File: config.mk
export PLATFORM = ihp-sg13g2
export DESIGN_NAME = reset_sequencer
export DESIGN_NICKNAME = d
export VERILOG_FILES = /design/src/rtl/reset_sequencer.sv
export SDC_FILE = /design/constraint.sdc
export NUM_CORES = 1
export LEC_CHECK = 0
export CELL_PAD_IN_SITES_DETAIL_PLACEMENT = 1
export CELL_PAD_IN_SITES_GLOBAL_PLACEMENT = 2
export CORE_MARGIN = 35
export CORE_UTILIZATION = 46
export CTS_CLUSTER_DIAMETER = 120
export DETAILED_ROUTE_END_ITERATION = 12
export DONT_BUFFER_PORTS = 1
export PLACE_DENSITY = 0.83
export SYNTH_ARGS = -nofsm -noshare
export SYNTH_HDL_FRONTEND = slang
export SYNTH_SLANG_ARGS = --single-unit
export TNS_END_PERCENT = 20
File: constraint.sdc
create_clock -name SYS_CLK -period 5.07 [get_ports SYS_CLK]
set_input_delay 1.014 -clock SYS_CLK [delete_from_list [all_inputs] [get_ports SYS_CLK]]
set_output_delay 1.014 -clock SYS_CLK [all_outputs]
set_load 0.03 [all_outputs]
File: src/rtl/reset_sequencer.sv
// Board-level reset controller. It debounces the push-button and holds every domain in reset,
// then releases the domains one at a time in index order.
module reset_sequencer #(
  parameter int HOLD_CYCLES     = 50_000,
  parameter int STAGE_CYCLES    = 16,
  parameter int NUM_DOMAINS     = 4,
  parameter int DEBOUNCE_CYCLES = 500_000
) (
  input  logic                   SYS_CLK,
  input  logic                   reset,
  input  logic                   btn_n,
  input  logic                   sw_req,
  output logic [NUM_DOMAINS-1:0] rst_out,
  output logic                   done,
  output logic                   busy,
  output logic [7:0]             reset_count
);

  localparam int MAX_HS  = (HOLD_CYCLES > STAGE_CYCLES) ? HOLD_CYCLES : STAGE_CYCLES;
  localparam int MAX_CYC = (MAX_HS > DEBOUNCE_CYCLES) ? MAX_HS : DEBOUNCE_CYCLES;
  localparam int CW      = $clog2(MAX_CYC) + 1;
  localparam int IW      = $clog2(NUM_DOMAINS) + 1;

  localparam logic [CW-1:0] CNT_ONE    = CW'(1);
  localparam logic [CW-1:0] HOLD_LAST  = CW'(HOLD_CYCLES - 1);
  localparam logic [CW-1:0] STAGE_LAST = CW'(STAGE_CYCLES - 1);
  localparam logic [CW-1:0] DB_LAST    = CW'(DEBOUNCE_CYCLES - 1);
  localparam logic [IW-1:0] IDX_ONE    = IW'(1);
  localparam logic [IW-1:0] IDX_LAST   = IW'(NUM_DOMAINS - 1);
  localparam logic [NUM_DOMAINS-1:0] FIRST_MASK = NUM_DOMAINS'(1);

  typedef enum logic [1:0] {
    ST_HOLD  = 2'd0,
    ST_STAGE = 2'd1,
    ST_RUN   = 2'd2
  } state_t;

  logic                   btn_meta_r;
  logic                   btn_sync_r;
  logic                   btn_level_s;
  logic [CW-1:0]          db_cnt_r;
  logic [CW-1:0]          db_cnt_next_s;
  logic                   pressed_r;
  logic                   pressed_next_s;
  logic                   req_s;

  state_t                 state_r;
  state_t                 state_next_s;
  logic [CW-1:0]          cnt_r;
  logic [CW-1:0]          cnt_next_s;
  logic [IW-1:0]          idx_r;
  logic [IW-1:0]          idx_next_s;
  logic [NUM_DOMAINS-1:0] rst_out_r;
  logic [NUM_DOMAINS-1:0] rst_next_s;
  logic [NUM_DOMAINS-1:0] stage_mask_s;
  logic [7:0]             reset_count_r;
  logic [7:0]             count_next_s;
  logic                   done_r;
  logic                   busy_r;

  // Two-flop synchroniser for the raw button, idling at the released level
  always_ff @(posedge SYS_CLK or posedge reset) begin
    if (reset) begin
      btn_meta_r <= 1'b1;
      btn_sync_r <= 1'b1;
    end else begin
      btn_meta_r <= btn_n;
      btn_sync_r <= btn_meta_r;
    end
  end

  assign btn_level_s = ~btn_sync_r;

  // Debounce: accept a new level only after an unbroken run of mismatching samples
  always_comb begin
    db_cnt_next_s  = '0;
    pressed_next_s = pressed_r;
    if (btn_level_s != pressed_r) begin
      if (db_cnt_r == DB_LAST) begin
        pressed_next_s = ~pressed_r;
        db_cnt_next_s  = '0;
      end else begin
        db_cnt_next_s  = db_cnt_r + CNT_ONE;
      end
    end else begin
      db_cnt_next_s = '0;
    end
  end

  // Debounce state registers
  always_ff @(posedge SYS_CLK or posedge reset) begin
    if (reset) begin
      db_cnt_r  <= '0;
      pressed_r <= 1'b0;
    end else begin
      db_cnt_r  <= db_cnt_next_s;
      pressed_r <= pressed_next_s;
    end
  end

  assign req_s = pressed_r | sw_req;

  // One-hot mask selecting the domain due for release in STAGE
  always_comb begin
    stage_mask_s = '0;
    for (int i = 0; i < NUM_DOMAINS; i++) begin
      stage_mask_s[i] = (idx_r == IW'(i));
    end
  end

  // Sequencer next-state: a request always wins over a terminal count
  always_comb begin
    state_next_s = state_r;
    cnt_next_s   = cnt_r;
    idx_next_s   = idx_r;
    rst_next_s   = rst_out_r;
    count_next_s = reset_count_r;
    case (state_r)
      ST_HOLD: begin
        rst_next_s = '1;
        if (req_s) begin
          cnt_next_s = '0;
        end else if (cnt_r == HOLD_LAST) begin
          cnt_next_s = '0;
          idx_next_s = IDX_ONE;
          rst_next_s = ~FIRST_MASK;
          if (NUM_DOMAINS == 1) begin
            state_next_s = ST_RUN;
          end else begin
            state_next_s = ST_STAGE;
          end
        end else begin
          cnt_next_s = cnt_r + CNT_ONE;
        end
      end
      ST_STAGE: begin
        if (req_s) begin
          state_next_s = ST_HOLD;
          cnt_next_s   = '0;
          idx_next_s   = '0;
          rst_next_s   = '1;
          count_next_s = (reset_count_r == 8'd255) ? reset_count_r : reset_count_r + 8'd1;
        end else if (cnt_r == STAGE_LAST) begin
          cnt_next_s = '0;
          rst_next_s = rst_out_r & ~stage_mask_s;
          if (idx_r == IDX_LAST) begin
            state_next_s = ST_RUN;
          end else begin
            idx_next_s = idx_r + IDX_ONE;
          end
        end else begin
          cnt_next_s = cnt_r + CNT_ONE;
        end
      end
      ST_RUN: begin
        if (req_s) begin
          state_next_s = ST_HOLD;
          cnt_next_s   = '0;
          idx_next_s   = '0;
          rst_next_s   = '1;
          count_next_s = (reset_count_r == 8'd255) ? reset_count_r : reset_count_r + 8'd1;
        end else begin
          state_next_s = ST_RUN;
        end
      end
      default: begin
        state_next_s = ST_HOLD;
        cnt_next_s   = '0;
        idx_next_s   = '0;
        rst_next_s   = '1;
      end
    endcase
  end

  // Sequencer state and registered outputs
  always_ff @(posedge SYS_CLK or posedge reset) begin
    if (reset) begin
      state_r       <= ST_HOLD;
      cnt_r         <= '0;
      idx_r         <= '0;
      rst_out_r     <= '1;
      reset_count_r <= 8'd0;
      done_r        <= 1'b0;
      busy_r        <= 1'b1;
    end else begin
      state_r       <= state_next_s;
      cnt_r         <= cnt_next_s;
      idx_r         <= idx_next_s;
      rst_out_r     <= rst_next_s;
      reset_count_r <= count_next_s;
      done_r        <= (state_next_s == ST_RUN);
      busy_r        <= (state_next_s != ST_RUN);
    end
  end

  assign rst_out     = rst_out_r;
  assign done        = done_r;
  assign busy        = busy_r;
  assign reset_count = reset_count_r;

endmodule
==> out/results.ini, run 1 <==
[detailed_routing]
ant_nets = 0
drtIter0Drc = 82
routed_via_density = 6.60
vias = 2323
routedWlPerCell_um = 27.2
drtPass1Iterations = 4
wirelength_mm = 9.56
drc = 0

[clock_tree]
cts_resized = 0
clock_latency_ns = 0.33
ctsLongestPathBuffers = 2
cts_inserted_buffers = 17
cts_tree = done
cts.sinks = 61
post-cts-setup-buffer-count = 0
cts_hold_buf = 0
clk_pin_slew_ns = 0.03
ctsRootBufferMaster = buf_4
cts_max_level = 4

[sta]
final-hold-violation-count = 0
finalSetupTns_ns = 0
maxSlewViolCount = 0
fanout_violations = 1
setup_slack_ns = 3.39
maxClockFrequency_mhz = 597
fin_crit_sh = 0.331
setup_viol = 0
slew_headroom = 0.837
skew_ns = 0.00696
rsz0062_at_grt = false
fin_crit_ns = 1.68
tightest_slew_ns = 0.409
fin_hold_ws_ns = 0.196

[synth]
synth_area_leaders = dfrbpq_1, nor2_1, xnor2_1, xor2_1, a21oi_1
synth_ff_type = dfrbpq_1
synth_top_cells_by_count = dfrbpq_1, nor2_1, inv_1
ys_ff_latch = 61
syn_area_mm2 = 0.00556
synth_top_area_frac = 0.538
avgSynthCellArea_um2 = 17.0
yosysSeqAreaShare = 0.538
synth_nets = 331
ys_warn_count = 1
synthCells = 327
synth_cell_types = 27
synth.most_common_cell = dfrbpq_1
yosysTopAreaCell = dfrbpq_1

[floorplanning]
placementRows = 28
tap_cells = 0
coreArea_mm2 = 0.0116
start_util = 0.480
die_h_um = 180
die_w_um = 180
boundaryPins = 18
die_area_mm2 = 0.0324

[global_route]
overflow = 0
grt_usage = 0.0420
grt_first_pass_wirelength_mm = 15.2
grt_max_degree = 17
antenna_found_initial = 0
grt_pass1_vias = 2459

[finish]
antenna_cells = 0
drive_above_1_share = 0.0568
regArea_mm2 = 0.00299
syn_to_final_growth_pct = 7.97
final_cell_area_mm2 = 0.00600
num-fill-cells = 758
utilization = 0.518
multi_input_area_mm2 = 0.00238
nNetsFinal = 355

[placed_design]
place_area_mm2 = 0.00559
hpwlAfterDp_mm = 7.09
gp_congestion = 0.460
dpl_worst_slack_ns = 3.07
port_buffers = 0

[worst_setup_path]
rr_endpoint = cnt_r[19]
r2r_start = cnt_r[4]
reg2reg_slack_ns = 3.48
r2r_cells = 5
crit_type = flop to primary output
start_kind = flop
end_kind = primary output
cp-startpoint = done
required_ns = 4.06
worst-endpoint-arrival_ns = 0.66
crit_fanout = 7

[power_and_ir_drop]
p_per_area_mw_per_mm2 = 176
peakVddDrop_uv = 1230
p_leak_nw = 345

[min_path]
hold_depth = 0
hp-class = flop to flop
min_to = btn_sync_r
min_from = btn_meta_r

[run_status]
outcome = complete, but fails checks
violations = max-fanout violations

[run]
max_cap_violations = 0

-- layout make-up --
class | count | area share
flip-flops and latches | 61 | 0.498
multi-input cells | 235 | 0.397
clock buffers | 17 | 0.0653
inverters | 22 | 0.0200
repair buffers | 14 | 0.0169
clock inverters | 3 | 0.00272
-- state kept, by name (all words and copies together) (netlist names) --
register,cells
cnt_r,20
db_cnt_r,20
reset_count,8
rst_out,4
idx_r,3
btn_meta_r,1
btn_sync_r,1
busy,1
done,1
pressed_r,1
state_r,1
-- logic make-up (layout without fill, tap and decap cells) --
family	Yosys count	in the layout	share of synthesized area
compound gates	37	37	0.0624
xor+xnor	36	36	0.0941
buf+inv	31	56	0.0336
flops	61	61	0.538
mux	3	3	0.00980
simple gates	159	159	0.262
-- through the flow --
| stage | total power [mW] | cells |
|---|---|---|
| 2_1_floorplan | 0.681 | 327 |
| 3_3_place_gp | 0.687 | 332 |
| 3_5_place_dp | 0.687 | 332 |
| 4_1_cts | 1.06 | 352 |
| 5_1_grt | 1.09 | 352 |
| 6_report | 1.05 | 352 |
-- power by group --
part / switching, mW / internal [mW]
logic: 0.0126 / 0.00478
clock network: 0.133 / 0.239
registers: 0.00638 / 0.657
-- layout by cell type, fill, tap and decap left out, types with 4 or more instances in the layout --
master    instances
dfrbpq_1         61
nor2_1           45
inv_1            25
xnor2_1          21
nand2_1          21
a21oi_1          20
nand3_1          20
buf_8            16
nand4_1          15
xor2_1           15
buf_1            14
nor3_1           13
o21ai_1          13
nand2b_1          8
and4_1            8
and2_1            6
nor4_1            6
or2_1             4
and3_1            4
-- worst max path at each step --
stage,to,slack [ns],cells after the start
6_report,done,3.39,0
5_1_grt,done,3.31,0
4_1_cts,done,3.36,0
3_5_place_dp,cnt_r[12],3.07,5
3_3_place_gp,cnt_r[19],3.13,5
2_1_floorplan,btn_meta_r,2.78,1
-- routing by layer --
metal | wire length (um) | GRT usage | part of all wire | up-vias
Metal1 | - | - | - | 1215
Metal2 | 5690 | 0.113 | 0.60 | 1076
Metal3 | 3700 | 0.0598 | 0.39 | 29
Metal4 | 141 | 0.000970 | 0.015 | 3
Metal5 | 25 | 0 | 0.0026 | -
Power figures use the tool's default switching activity.
==> run 2: changes to the inputs <==
Settings changed: CORE_UTILIZATION 46 to 38, PLACE_DENSITY 0.83 to 0.73.
Clock period 5.07 ns to 1.5 ns, I/O delays scaled along.
==> run 2 against run 1 <==
Critical endpoint is now db_cnt_r[13]; setup slack got worse by 3.2 ns; sequential power increased to 3.4 times the previous value; worst hold slack got worse by 0.047 ns; final area increased by 2.1%; utilization decreased by 8.4 points; combinational power increased to 4.2 times the previous value; the run still ends with max-fanout violations unresolved; clock power increased to 3.4 times the previous value; register-to-register slack got worse by 3.3 ns; via count increased by 0.82%; cell count increased by 4.3%.
==> out/results.ini, run 2 (synthesis results as in run 1) <==
[finish]
num-fill-cells = 948
final_cell_area_mm2 = 0.00613
drive_above_1_share = 0.0681
final_cell_mix = dfrbpq_1, nor2_1, inv_1, buf_1
final_common_cell = dfrbpq_1
nNetsFinal = 370
syn_to_final_growth_pct = 10.3
antenna_cells = 0

[worst_setup_path]
r2r_cells = 5
end_kind = flop
crit_type = flop to flop
reg2reg_slack_ns = 0.15
worst-endpoint-arrival_ns = 1.56
rr_endpoint = db_cnt_r[13]
required_ns = 1.71
r2r_start = db_cnt_r[0]
crit_fanout = 5
start_kind = flop

[clock_tree]
ctsLongestPathBuffers = 2
ctsRootBufferMaster = buf_4
clk_pin_slew_ns = 0.03
post-cts-setup-buffer-count = 0
cts.sinks = 61
cts_tree = done
clock_latency_ns = 0.33
cts_inserted_buffers = 17
cts_max_level = 4

[sta]
fin_crit_sh = 0.897
fanout_violations = 1
final-hold-violation-count = 0
skew_ns = 0.00619
maxClockFrequency_mhz = 743
setup_viol = 0
rsz0062_at_grt = false
fin_crit_ns = 1.35
maxSlewViolCount = 0
finalSetupTns_ns = 0
slew_headroom = 0.858
tightest_slew_ns = 0.357

[floorplanning]
start_util = 0.394
die_w_um = 191
die_h_um = 191
boundaryPins = 18
placementRows = 31
coreArea_mm2 = 0.0141
die_area_mm2 = 0.0364
tap_cells = 0

[placed_design]
port_buffers = 0
place_area_mm2 = 0.00570
gp_congestion = 0.457
hpwlAfterDp_mm = 7.34

[detailed_routing]
drtPass1Iterations = 4
routedWlPerCell_um = 26.3
wl_metal2_mm = 5.64
wl_metal3_mm = 4.00
top_layer = Metal4
wirelength_mm = 9.64
vias = 2342
wl_metal4_um = 8
routed_via_density = 6.38
drc = 0
ant_nets = 0
drtIter0Drc = 53

[global_route]
grt_max_degree = 17
grt_first_pass_wirelength_mm = 15.7
overflow = 0
antenna_found_initial = 0
grt_usage = 0.0369
grt_pass1_vias = 2521

[power_and_ir_drop]
p_leak_nw = 495
peakVddDrop_uv = 5690
p_per_area_mw_per_mm2 = 585

[min_path]
hp-class = input port to asynchronous set/reset pin

[run]
max_cap_violations = 0

[run_status]
outcome = complete, but fails checks
violations = max-fanout violations

==> run 2: changes by cell type in the layout (fill, tap and decap cells not counted), sizes merged <==
cell,delta
dlygate4sd3,+1
buf,+14
==> run 2: timing repair <==
action | 4_1_cts | 5_1_grt
hold buffers | 1 | 0
gates resized for setup | 0 | 0
hold endpoints to repair | 1 | 0
==> run 2: stage by stage <==
stage	hold WS, ns	total power, mW	setup slack (ns)	std cells	util
2_1_floorplan	0.184	2.30	0.229	327	-
6_report	0.149	3.58	0.154	367	0.434
5_1_grt	0.126	3.69	0.0403	367	0.434
3_3_place_gp	0.188	2.33	0.214	346	0.404
4_1_cts	0.134	3.62	0.143	367	0.434
3_5_place_dp	0.189	2.33	0.153	346	0.404
==> run 2: worst max path at each step <==
| stage | start | to | slack (ns) | depth (start not counted) |
|---|---|---|---|---|
| 4_1_cts | db_cnt_r[0] | db_cnt_r[13] | 0.14 | 5 |
| 3_3_place_gp | db_cnt_r[0] | db_cnt_r[17] | 0.21 | 6 |
| 2_1_floorplan | cnt_r[4] | cnt_r[19] | 0.23 | 5 |
| 5_1_grt | db_cnt_r[0] | db_cnt_r[17] | 0.04 | 6 |
| 6_report | db_cnt_r[0] | db_cnt_r[13] | 0.15 | 5 |
| 3_5_place_dp | db_cnt_r[0] | db_cnt_r[13] | 0.15 | 5 |
==> run 2: worst max-delay path, cell delays in order, from the launching register on <==
cell and delay [ns]:
dfrbpq_1 0.23, and4_1 0.18, nand4_1 0.34, nor3_1 0.28
xnor2_1 0.15, nor2_1 0.05
==> run 2: area by class of cell <==
type                            instances  area (um^2)  area share
Sequential cell                        61         2990       0.488
Multi-Input combinational cell        235         2380       0.389
Clock buffer                           17          392      0.0640
Timing Repair Buffer                   29          227      0.0370
Inverter                               22          122      0.0198
Clock inverter                          3         16.3     0.00267
==> run 2: report_power, final <==
group          switching [mW]  internal (mW)
clock                   0.465          0.808
sequential             0.0138           2.22
combinational          0.0524         0.0212
==> run 2: per-layer routing <==
metal | vias to the layer above | GRT usage
Metal4 | 0 | 0
Metal5 | - | 0
Metal2 | 1091 | 0.0942
Metal3 | 2 | 0.0572
Metal1 | 1249 | -
==> run 3: changes to the inputs <==
Settings changed: ABC_AREA set to 1, CORE_UTILIZATION 38 to 37.
==> run 3 against run 2 <==
The run still ends with max-fanout violations unresolved; clock skew grew 0.00077 ns; combinational power grew 51%; sequential share of layout area is essentially flat; via count grew 2.5%; utilization grew 1.9 points; cell count grew 13%; critical path depth grew 6; non-clock buffer count grew 23; largest power group unchanged.
==> out/results.ini, run 3 <==
[sta]
skew_ns = 0.00695
fin_crit_ns = 1.43
rsz0062_at_grt = true
maxClockFrequency_mhz = 698
tightest_slew_ns = 0.267
fanout_violations = 1
final-hold-violation-count = 0
slew_headroom = 0.894
setup_viol = 0
fin_crit_sh = 0.955
maxSlewViolCount = 0

[synth]
synthCells = 345
yosysSeqAreaShare = 0.564
synth_nets = 349
avgSynthCellArea_um2 = 15.4
synth_area_leaders = dfrbpq_1, nor2_1, inv_1, nor3_1, nand2_1
synth_cell_types = 25
synth.most_common_cell = inv_1
ys_ff_latch = 61
synth_ff_type = dfrbpq_1
ys_warn_count = 1
synth_top_cells_by_count = inv_1, dfrbpq_1, nor2_1
syn_area_mm2 = 0.00530
synth_top_area_frac = 0.564
yosysTopAreaCell = dfrbpq_1

[detailed_routing]
drtIter0Drc = 80
drtPass1Iterations = 4
routed_via_density = 5.80
vias = 2400
drc = 0
routedWlPerCell_um = 23.3
ant_nets = 0
wl_metal3_mm = 4.25
wl_metal2_mm = 5.33
wl_metal4_um = 62
wirelength_mm = 9.64

[worst_setup_path]
end_kind = flop
reg2reg_slack_ns = 0.07
cp_num_buf_inv = 2
critPathSlowestCell = dfrbpq_1
crit_fanout = 5
r2r_cells = 11
path_delay_family = simple AND/OR/NAND/NOR gates
required_ns = 1.72
crit_path_cell_trace = nand3_1 > nor3_2 > nand4_1 > nor3_2 > nand4_1 > buf_4 > nor4_2 > buf_2 > nand3_1 > nand2_1 > nor2_1
start_kind = flop
rr_endpoint = db_cnt_r[19]
crit_type = flop to flop
r2r_start = db_cnt_r[2]
slowest_delay_ns = 0.19
worst-endpoint-arrival_ns = 1.65

[power_and_ir_drop]
peakVddDrop_uv = 14600
p_per_area_mw_per_mm2 = 592
swShare = 0.156
intPower_mw = 3.07
p_leak_nw = 451
power_mw = 3.63
seqPwrFrac = 0.616
p_comb_frac = 0.031
p_switching_mw = 0.568
clkPwrFrac = 0.353

[finish]
regArea_mm2 = 0.00299
utilization = 0.453
num-fill-cells = 951
final_common_cell = inv_1
nNetsFinal = 417
syn_to_final_growth_pct = 15.9
multi_input_area_mm2 = 0.00194
final_cell_mix = inv_1, dfrbpq_1, nor2_1
drive_above_1_share = 0.123
antenna_cells = 0

[floorplanning]
placementRows = 30
tap_cells = 0
die_w_um = 190
coreArea_mm2 = 0.0136
boundaryPins = 18
start_util = 0.391
die_area_mm2 = 0.0360
die_h_um = 190

[global_route]
grt_max_degree = 17
grt_first_pass_wirelength_mm = 15.7
grt_usage = 0.0376
antenna_found_initial = 0
grt_pass1_vias = 2585
overflow = 0

[run_status]
outcome = complete, but fails checks
violations = max-fanout violations

[clock_tree]
cts_inserted_buffers = 17
clock_latency_ns = 0.34
clk_pin_slew_ns = 0.03
cts_tree = done
cts.sinks = 61
ctsLongestPathBuffers = 2
cts_max_level = 4
ctsRootBufferMaster = buf_4

[placed_design]
hpwlAfterDp_mm = 7.38
port_buffers = 0
gp_congestion = 0.489

[min_path]
hp-class = input port to asynchronous set/reset pin

[run]
max_cap_violations = 0

==> run 3: cell count changes after synthesis, sizes merged, moves of 4 or more <==
cell,delta
inv,+48
nor3,+31
nand2,+17
xnor2,-15
xor2,-15
nor2,+13
and4,-10
a21oi,-9
nand4,-8
buf,-6
nand2b,-6
and2,-4
o21ai,-4
or2,-4
==> run 3: final cells by class <==
class / instances / share of cell area
timing repair buffer: 52 / 0.0656
sequential: 61 / 0.488
inverter: 70 / 0.0633
clock buffer: 17 / 0.0639
clock inverter: 3 / 0.00266
multi-input combinational: 211 / 0.317
==> run 3: power by group through the flow <==
stage,sequential [mW],clock [mW],combinational [mW]
finish,2.24,1.28,0.111
global route,2.24,1.39,0.125
CTS,2.24,1.32,0.110
detailed placement,2.26,0,0.110
global placement,2.26,0,0.107
floorplan,2.27,0,0.0603
==> run 3: worst reg2reg max path: cells and delay by family (launching register included) <==
kind,cells,stage delay [ns]
AND/OR/NAND/NOR,9,0.88
flip-flops,1,0.19
buffers and inverters,2,0.25
==> run 3: worst max-delay path by stage <==
stage,slack [ns],startpoint,cells past startpoint,to
final,0.07,db_cnt_r[2],11,db_cnt_r[19]
after global routing,-0.1,db_cnt_r[2],11,db_cnt_r[19]
after CTS,0.002,cnt_r[7],14,cnt_r[19]
after detailed placement,-0.02,sw_req,15,cnt_r[19]
after global placement,0.04,cnt_r[1],10,rst_out[1]
after floorplan,-0.05,sw_req,16,cnt_r[19]
==> run 3: kinds of logic after synthesis <==
group | after synthesis | share of synthesized area
buffers and inverters | 73 | 0.0795
AO/OA/AOI/OAI | 25 | 0.0462
multiplexers | 1 | 0.00343
AND/OR/NAND/NOR | 179 | 0.290
flip-flops | 61 | 0.564
XOR/XNOR | 6 | 0.0164
==> run 3: through the flow <==
stage,instance area [um^2],setup slack (ns),instances,setup TNS (ns),hold WS (ns)
global route,6140,-0.0987,414,-0.468,0.113
floorplan,5310,-0.0517,345,-0.0879,0.184
CTS,6030,0.00174,409,0,0.00529
global placement,5620,0.0417,389,0,0.189
detailed placement,5620,-0.0212,389,-0.0212,0.188
finish,6140,0.0681,414,0,0.136
==> run 3: repair_timing <==
item	CTS	global route
hold buffers	0	1
endpoints found under the setup margin	0	14
gates resized for setup	0	14
setup buffers	0	4
endpoints found under the hold margin	0	1
==> run 3: routing by layer <==
layer,vias to the layer above,part of all wire,track usage
Metal1,1302,-,-
Metal2,1086,0.55,0.0908
Metal3,12,0.44,0.0624
Metal4,0,0.0064,0
Metal5,-,0,0
